### src/rtl/factorial_ctrl.sv
// rtl/factorial_ctrl.sv - N! sequencer driving a 64x64->128 multiplier as a slave
//
// Computes acc = 1; for k = 2..n: acc = acc[63:0] * k, one multiplier job per step.
// Every output is a register; the multiplier operand buses are taken straight
// from the k and acc registers so they stay stable for the whole job.
//
// Ports:
//   clk              in   clock, all state on rising edge
//   reset            in   synchronous active-high reset
//   op_start         in   start N! of n (accepted only in IDLE)
//   op_clear         in   abort/clear from any state, wins over op_start
//   n                in   operand, captured when op_start is accepted
//   op_done          out  high in DONE
//   busy             out  high in ISSUE, WAIT, RELEASE
//   result           out  accumulator, valid while op_done, zero otherwise
//   overflow         out  sticky: a product with nonzero [127:64] was fed back truncated
//   error            out  sticky: multiplier did not answer within TIMEOUT cycles
//   mul_start        out  multiplier op_start
//   mul_clear        out  multiplier op_clear (held high whenever no job is in flight)
//   mul_multiplier   out  zero-extended k
//   mul_multiplicand out  acc[63:0]
//   mul_done         in   multiplier op_done
//   mul_result       in   multiplier 128-bit product

module factorial_ctrl #(
    parameter int N_WIDTH = 8,
    parameter int TIMEOUT = 100
) (
    input  logic               clk,
    input  logic               reset,
    input  logic               op_start,
    input  logic               op_clear,
    input  logic [N_WIDTH-1:0] n,
    output logic               op_done,
    output logic               busy,
    output logic [127:0]       result,
    output logic               overflow,
    output logic               error,
    output logic               mul_start,
    output logic               mul_clear,
    output logic [63:0]        mul_multiplier,
    output logic [63:0]        mul_multiplicand,
    input  logic               mul_done,
    input  logic [127:0]       mul_result
);

    localparam int CNT_W = $clog2(TIMEOUT + 1);

    typedef enum logic [2:0] {
        S_IDLE,
        S_ISSUE,
        S_WAIT,
        S_RELEASE,
        S_DONE
    } state_t;

    state_t             state, state_nx;
    logic [127:0]       acc, acc_nx;
    logic [N_WIDTH-1:0] k, k_nx;
    logic [N_WIDTH-1:0] n_q, n_nx;
    logic [CNT_W-1:0]   wait_cnt, wait_cnt_nx;
    logic               overflow_nx, error_nx;
    logic               op_done_nx, busy_nx, mul_start_nx, mul_clear_nx;
    logic [127:0]       result_nx;

    assign mul_multiplier   = {{(64-N_WIDTH){1'b0}}, k};
    assign mul_multiplicand = acc[63:0];

    always_comb begin
        state_nx    = state;
        acc_nx      = acc;
        k_nx        = k;
        n_nx        = n_q;
        wait_cnt_nx = wait_cnt;
        overflow_nx = overflow;
        error_nx    = error;

        if (op_clear) begin
            // Abort: any job in flight is dropped; mul_clear goes high below.
            state_nx    = S_IDLE;
            acc_nx      = 128'd1;
            k_nx        = '0;
            wait_cnt_nx = '0;
            overflow_nx = 1'b0;
            error_nx    = 1'b0;
        end else begin
            case (state)
                S_IDLE: begin
                    if (op_start) begin
                        n_nx        = n;
                        acc_nx      = 128'd1;
                        k_nx        = N_WIDTH'(2);
                        wait_cnt_nx = '0;
                        overflow_nx = 1'b0;
                        error_nx    = 1'b0;
                        state_nx    = (n < N_WIDTH'(2)) ? S_DONE : S_ISSUE;
                    end
                end
                S_ISSUE: begin
                    wait_cnt_nx = '0;
                    state_nx    = S_WAIT;
                end
                S_WAIT: begin
                    if (mul_done) begin
                        acc_nx = mul_result;
                        // Only a product that feeds another step loses its upper half.
                        if ((mul_result[127:64] != 64'd0) && (k < n_q))
                            overflow_nx = 1'b1;
                        state_nx = S_RELEASE;
                    end else if (wait_cnt == CNT_W'(TIMEOUT - 1)) begin
                        error_nx = 1'b1;
                        state_nx = S_RELEASE;
                    end else begin
                        wait_cnt_nx = wait_cnt + CNT_W'(1);
                    end
                end
                S_RELEASE: begin
                    if ((k == n_q) || error) begin
                        state_nx = S_DONE;
                    end else begin
                        k_nx     = k + N_WIDTH'(1);
                        state_nx = S_ISSUE;
                    end
                end
                S_DONE: begin
                    state_nx = S_DONE;
                end
                default: begin
                    state_nx = S_IDLE;
                end
            endcase
        end

        // Outputs are registered, so they are decoded from the next state.
        busy_nx      = (state_nx == S_ISSUE) || (state_nx == S_WAIT) || (state_nx == S_RELEASE);
        mul_start_nx = (state_nx == S_ISSUE);
        mul_clear_nx = !((state_nx == S_ISSUE) || (state_nx == S_WAIT));
        op_done_nx   = (state_nx == S_DONE);
        result_nx    = (state_nx == S_DONE) ? acc_nx : 128'd0;
    end

    always_ff @(posedge clk) begin
        if (reset) begin
            state     <= S_IDLE;
            acc       <= 128'd1;
            k         <= '0;
            n_q       <= '0;
            wait_cnt  <= '0;
            overflow  <= 1'b0;
            error     <= 1'b0;
            op_done   <= 1'b0;
            busy      <= 1'b0;
            result    <= 128'd0;
            mul_start <= 1'b0;
            mul_clear <= 1'b1;
        end else begin
            state     <= state_nx;
            acc       <= acc_nx;
            k         <= k_nx;
            n_q       <= n_nx;
            wait_cnt  <= wait_cnt_nx;
            overflow  <= overflow_nx;
            error     <= error_nx;
            op_done   <= op_done_nx;
            busy      <= busy_nx;
            result    <= result_nx;
            mul_start <= mul_start_nx;
            mul_clear <= mul_clear_nx;
        end
    end

endmodule
### config.mk
export PLATFORM = ihp-sg13g2
export DESIGN_NAME = factorial_ctrl
export DESIGN_NICKNAME = d
export VERILOG_FILES = /design/src/rtl/factorial_ctrl.sv
export SDC_FILE = /design/constraint.sdc
export NUM_CORES = 1
export LEC_CHECK = 0
export BUFFER_PORTS_ARGS = -buffer_cell sg13g2_buf_2
export CAP_MARGIN = 20
export CORE_UTILIZATION = 53
export CTS_CLUSTER_DIAMETER = 200
export DETAILED_ROUTE_END_ITERATION = 7
export PLACE_DENSITY_LB_ADDON = 0.1
export SYNTH_ARGS = -nofsm -noshare
export SYNTH_HDL_FRONTEND = slang
export SYNTH_SLANG_ARGS = --single-unit
### constraint.sdc
create_clock -name clk -period 1.9 [get_ports clk]
set_clock_uncertainty 0.05 [all_clocks]
set_input_delay 0 -clock clk [delete_from_list [all_inputs] [get_ports clk]]
set_output_delay 0 -clock clk [all_outputs]
set_load 0.02 [all_outputs]
==> results of run 1 <==
[final cells by class]
class	count	area (um2)	area share, %
sequential	287	14100	43.7
multi-input combinational	693	6830	21.2
timing repair buffer	646	6670	20.7
tie	343	2490	7.74
clock buffer	49	2030	6.30
inverter	16	87.1	0.271
clock inverter	1	5.44	0.0169
[placed cells by master, fill, tap and decap left out]
cell type      instances
buf_2                356
dfrbpq_1             287
tiehi                287
nand2_1              263
buf_1                144
a21oi_1              143
dlygate4sd3_1        140
a221oi_1             133
tielo                 56
buf_16                40
nor4_1                21
nor2_1                18
nor2b_1               17
inv_1                 17
mux2_1                14
nand2b_1              11
buf_8                 11
o21ai_1                9
nand4_1                9
and2_1                 8
nand3_1                8
nor3_1                 7
nand3b_1               5
xor2_1                 4
and4_1                 4
a21o_1                 4
buf_4                  4
or2_1                  3
nor4_2                 2
or4_1                  2
nand2b_2               2
nor2b_2                1
nor3_2                 1
nor2_2                 1
or3_1                  1
and3_1                 1
a22oi_1                1
[kinds of logic (layout without fill, tap and decap cells)]
kind of cell,Yosys count,in the layout,share of synthesized area (%)
and+or+nand+nor,385,385,13.5
AOI/OAI and AO/OA,290,290,14.5
DFF,287,287,60.5
buffers and inverters,238,712,10.0
muxes,14,14,1.09
xor gates and xnor gates,4,4,0.250
other,2,343,0.0625
[registers in the layout, indices dropped and copies added (netlist names)]
register / flops
wait_cnt: 7
mul_clear: 1
state: 2
busy: 1
k: 8
op_done: 1
n_q: 8
mul_start: 1
acc: 128
result: 128
overflow: 1
error: 1
[worst max-delay path, stage by stage]
cell and delay (ns):
dlygate4sd3_1 0.36, buf_2 0.09, or4_1 0.20, nor4_1 0.33
o21ai_1 0.15, buf_1 0.13, buf_1 0.19, buf_1 0.12
buf_1 0.14, a221oi_1 0.17
[where the power goes]
part | switching (mW) | internal [mW] | total [mW]
combinational | 0.374 | 0.314 | 0.688
sequential | 0.00990 | 8.21 | 8.22
clock | 1.74 | 3.40 | 5.14
total | 2.12 | 11.9 | 14.0
[metrics by stage]
stage / hold slack [ns] / area, um2 / utilization [%] / total power, mW
after floorplan: 0.0684 / 25700 / - / 8.60
after global placement: 0.139 / 27800 / 64.1 / 8.76
after detailed placement: 0.139 / 27800 / 64.1 / 8.76
after CTS: 0.0960 / 32200 / 74.1 / 14.1
after global routing: 0.125 / 32200 / 74.1 / 14.4
final: 0.129 / 32200 / 74.1 / 14.0
[routing by layer]
metal   vias to the layer above  track usage [%]  share of wire, %
Metal1                     5699                -                 -
Metal2                     5062             29.5                54
Metal3                      265             17.7                43
Metal4                        0            0.527               3.4
Metal5                        -                0                 0
[worst min path at each step]
stage	to	slack (ns)	cells after the start	start
final	state[0]$_SDFF_PP0_	0.13	5	n[5]
after global routing	state[0]$_SDFF_PP0_	0.12	5	n[5]
after CTS	state[0]$_SDFF_PP0_	0.1	5	n[5]
after detailed placement	acc[35]$_SDFF_PP0_	0.14	3	mul_result[35]
after global placement	acc[35]$_SDFF_PP0_	0.14	3	mul_result[35]
after floorplan	acc[100]$_SDFF_PP0_	0.07	2	mul_result[100]
[timing repair]
action                                  CTS  global route
endpoints found under the setup margin    0             1
hold endpoints to repair                271             0
setup buffers                             0             0
hold buffers                            140             0
resized for setup                         0             1
==> reports/qor.txt, run 1 <==
Final Non-Filler Cells: 2,035
CORE AREA: 43,400 um2
relative slew slack: 79.5%
post-synthesis area per instance: 19.0 um2
Detailed Routing Iterations Pass 1: 5
Pwr Density: 437 nW/um2
Hold Path Class: primary input to flop
RR Startpoint: k[6]$_SDFFE_PP0P_
Worst-path clk slew: 0.02 ns
sum of negative setup slack: 0 ns
top cells by area, synth: dfrbpq_1 (61%), a221oi_1 (8.3%), nand2_1 (8.2%)
Crit Path Class: primary input to flop
Vias: 11,000
Critical Path Sink: result[41]$_SDFF_PP0_
Main synth FF type: dfrbpq_1
fin worst setup slack: 0.112 ns
Area Growth Syn to Fin: 38.5%
RSZ-0062 raised after global routing: false
endpoints failing setup: 0
Setup crit start: n[7]
worst reg2reg setup slack: 0.18 ns
Cell Area, Synth: 23,200 um2
initial core utilization: 53.5%
pre-CTS WS: 0.206 ns
commonest cells in the netlist: dfrbpq_1 (287), nand2_1 (263), buf_1 (177), a21oi_1 (143), a221oi_1 (133)
YS warnings: 1
CTS tree: done
cell row count: 55
Pleak: 929 nW
GRT Overall Usage: 11.6%
Max Buffers Root-to-Sink: 3
vias per cell: 5.42
Synth Instances: 1,220
I/O pins: 403
fill count: 1,861
Worst R2R Path Depth: 9
crit path time final: 1.79 ns
H-tree level count: 3
share of cells above drive strength 1: 20.5%
Die W: 244 um
TritonCTS buffer count: 45
worst-path fanout max: 8
share of the synthesized area in the top cell type: 60.5%
clock tree root driver cell: buf_8
pin slew with the least headroom to its limit: 0.513 ns
required time worst endpoint: 2.00 ns
WL Metal4: 1870 um
Metal2 wire length: 29,200 um
drt total wl: 54,600 um
fin nets: 2,173
f_max: 559 MHz
Die Height: 244 um
vias in the first global route: 11,200
Worst setup EP type: flop
Final Hold Vio Count: 0
max-slew violations: 0
fin crit share: 94.1%
Skew-Pair Late Insertion Delay: 0.30 ns
IO Port Bufs: 346
die area: 59,700 um2
gpl congestion: 0.590
ANT cells: 0
cell with the most instances after synthesis: dfrbpq_1
synthesized flop and latch total: 287
DRC: 0
clk sink count: 287
register area share after synthesis: 60.5%
largest net degree at the start of global routing: 9
max-fanout violation count: 0
Well Taps: 0
maximum vdd ir drop: 13,500 uV
WL Metal3: 23,500 um
library cells used by synthesis: 36
CP Launch Type: primary input
grt total ovfl: 0
HPWL Detailed: 41,800 um
initial antenna violation count: 0
Avg WL per Cell: 26.8 um
Synth area leader: dfrbpq_1
first-pass GRT wire length: 80,800 um
Arr. time, crit path: 1.89 ns
status: finished, final reports clean
DP Cell Count: 1,845
post-route ant nets: 0
1st-iter DRT viols: 722
max_cap viols: 0
Worst R2R End: result[88]$_SDFF_PP0_
(Power assumes the default switching activity.)
==> run 2, diff against run 1 <==
ABC_AREA = 1   (was not set)
CORE_UTILIZATION = 52   (was 53)
==> run 2 against run 1 <==
  * Power hardly changed
  * Clock power hardly changed
  * Core utilization is 0.97 points higher
  * First-iteration DRC count is 21% lower
  * Combinational power is 2.9% lower
  * Die area is 5.3% lower
  * Count of clock-buffer cells in the layout stayed put
  * Critical path type is now flop to flop
==> reports/qor.txt, run 2 <==
CP Launch Type: flop (was primary input)
Cell Area, Synth: 21,400 um2 (was 23,200 um2)
max_cap viols: 0 (unchanged)
cell with the most instances after synthesis: dfrbpq_1 (unchanged)
commonest cells in the netlist: dfrbpq_1 (287), nor2_1 (173), buf_1 (135), and2_1 (133), a22oi_1 (127) (was dfrbpq_1 (287), nand2_1 (263), buf_1 (177), a21oi_1 (143), a221oi_1 (133))
YS warnings: 1 (unchanged)
Main synth FF type: dfrbpq_1 (unchanged)
CORE AREA: 40,600 um2 (was 43,400 um2)
endpoints failing setup: 0 (unchanged)
post-route ant nets: 0 (unchanged)
DRC: 0 (unchanged)
ANT cells: 0 (unchanged)
vias in the first global route: 10,400 (was 11,200)
I/O pins: 403 (unchanged)
max-fanout violation count: 0 (unchanged)
fin nets: 2,059 (was 2,173)
cell row count: 53 (was 55)
Die W: 238 um (was 244 um)
post-synthesis area per instance: 19.1 um2 (was 19.0 um2)
relative slew slack: 88.5% (was 79.5%)
max-slew violations: 0 (unchanged)
worst hold margin: 0.0484 ns (was 0.129 ns)
Worst-path clk slew: 0.03 ns (was 0.02 ns)
TritonCTS buffer count: 45 (unchanged)
Skew-Pair Late Insertion Delay: 0.31 ns (was 0.30 ns)
Synth Instances: 1,118 (was 1,220)
Final Hold Vio Count: 0 (unchanged)
largest net degree at the start of global routing: 9 (unchanged)
synthesized flop and latch total: 287 (unchanged)
Detailed Routing Iterations Pass 1: 5 (unchanged)
status: finished, final reports clean (unchanged)
f_max: 569 MHz (was 559 MHz)
RSZ-0062 raised after global routing: false (unchanged)
GRT Overall Usage: 12.1% (was 11.6%)
clk sink count: 287 (unchanged)
pin slew with the least headroom to its limit: 0.287 ns (was 0.513 ns)
gpl congestion: 0.622 (was 0.590)
most frequent cells in the layout: buf_2 (355), dfrbpq_1 (287), tiehi (287) (was buf_2 (356), dfrbpq_1 (287), tiehi (287))
Area Growth Syn to Fin: 42.4% (was 38.5%)
clock tree root driver cell: buf_8 (unchanged)
register area share after synthesis: 65.7% (was 60.5%)
top cells by area, synth: dfrbpq_1 (66%), a22oi_1 (6.4%), nor2_1 (5.9%) (was dfrbpq_1 (61%), a221oi_1 (8.3%), nand2_1 (8.2%))
Hold Path Class: primary input to flop (unchanged)
Avg WL per Cell: 27.4 um (was 26.8 um)
Worst setup EP type: flop (unchanged)
Pwr Density: 461 nW/um2 (was 437 nW/um2)
required time worst endpoint: 2.04 ns (was 2.00 ns)
WL Metal4: 1560 um (was 1870 um)
worst-path fanout max: 8 (unchanged)
initial core utilization: 52.7% (was 53.5%)
1st-iter DRT viols: 569 (was 722)
utilization after layout: 75.1% (was 74.1%)
initial antenna violation count: 0 (unchanged)
HPWL Detailed: 38,800 um (was 41,800 um)
vias per cell: 5.07 (was 5.42)
drt total wl: 52,600 um (was 54,600 um)
share of cells above drive strength 1: 21.7% (was 20.5%)
first-pass GRT wire length: 79,800 um (was 80,800 um)
library cells used by synthesis: 27 (was 36)
biggest registers after layout: acc x128, result x128 (unchanged)
Metal2 wire length: 27,600 um (was 29,200 um)
Die Height: 238 um (was 244 um)
fin crit share: 92.5% (was 94.1%)
commonest non-fill, non-tap cell in the layout: buf_2 (unchanged)
H-tree level count: 3 (unchanged)
Pleak: 878 nW (was 929 nW)
fill count: 1,634 (was 1,861)
WL Metal3: 23,400 um (was 23,500 um)
CTS tree: done (unchanged)
maximum vdd ir drop: 8430 uV (was 13,500 uV)
Well Taps: 0 (unchanged)
Arr. time, crit path: 1.90 ns (was 1.89 ns)
crit path time final: 1.76 ns (was 1.79 ns)
grt total ovfl: 0 (unchanged)
die area: 56,600 um2 (was 59,700 um2)
Overall Power: 14.0 mW (about the same)
Crit Path Class: flop to flop (was primary input to flop)
sum of negative setup slack: 0 ns (unchanged)
Max Buffers Root-to-Sink: 3 (unchanged)
Synth area leader: dfrbpq_1 (unchanged)
Vias: 9,742 (was 11,000)
IO Port Bufs: 346 (unchanged)
share of the synthesized area in the top cell type: 65.7% (was 60.5%)
==> run 2: per-layer routing <==
layer	vias up	GRT usage (%)	part of all wire [%]
Metal5	-	0	0
Metal4	0	0.457	3.0
Metal3	221	19.0	44
Metal2	4441	30.2	53
Metal1	5080	-	-
==> run 2: layout make-up <==
| cell class | instances | area [um2] | share of cell area, % |
|---|---|---|---|
| Clock inverter | 1 | 5.44 | 0.0179 |
| Inverter | 44 | 258 | 0.846 |
| Sequential cell | 287 | 14100 | 46.2 |
| Multi-Input combinational cell | 604 | 5360 | 17.6 |
| Timing Repair Buffer | 593 | 6260 | 20.6 |
| Tie cell | 343 | 2490 | 8.17 |
| Clock buffer | 49 | 2030 | 6.65 |
==> run 2: report_power, final <==
part	switching, mW	total (mW)	internal, mW
logic	0.367	0.668	0.301
clock network	1.75	5.14	3.40
registers	0.0124	8.23	8.21
==> run 2: final timing paths <==
| check | start | to | slack, ns | depth (start not counted) |
|---|---|---|---|---|
| worst max-delay path | state[1]$_SDFF_PP0_ | n_q[7]$_SDFFE_PP0P_ | 0.14 | 9 |
| worst min-delay path | op_start | error$_SDFFE_PP0P_ | 0.05 | 5 |
| worst max register to register | state[1]$_SDFF_PP0_ | n_q[7]$_SDFFE_PP0P_ | 0.14 | 9 |
| worst min register to register | wait_cnt[6]$_SDFFE_PP0P_ | wait_cnt[6]$_SDFFE_PP0P_ | 0.24 | 2 |
==> run 2: what timing repair did <==
item | CTS | global route
hold endpoints to repair | 273 | 0
hold buffers | 144 | 0
endpoints found under the setup margin | 0 | 1
setup buffers | 0 | 0
resized for setup | 0 | 1
==> run 2: stage by stage <==
stage          worst slack, ns  instances  cell area [um2]
2_1_floorplan            0.656       1459            23900
3_3_place_gp             0.364       1727            26100
3_5_place_dp             0.278       1727            26100
4_1_cts                  0.146       1921            30500
5_1_grt                 0.0291       1921            30500
6_report                 0.143       1921            30500
==> run 2: critical path, stage by stage, from the launching register on <==
cell and delay, ns:
dfrbpq_1 0.21, nor3_2 0.14, inv_1 0.06, nor2_2 0.16
inv_4 0.09, nor2_2 0.19, buf_2 0.18, buf_1 0.11
a21oi_1 0.07, dlygate4sd3_1 0.39
==> run 2: logic make-up (layout without fill, tap and decap cells) <==
family	after synthesis	in the layout	synth area share (%)
and+or+nand+nor	426	426	16.4
DFF	287	287	65.7
buffers and inverters	225	687	9.16
AOI/OAI and AO/OA	177	177	8.56
other	2	343	0.0679
xor gates and xnor gates	1	1	0.0679
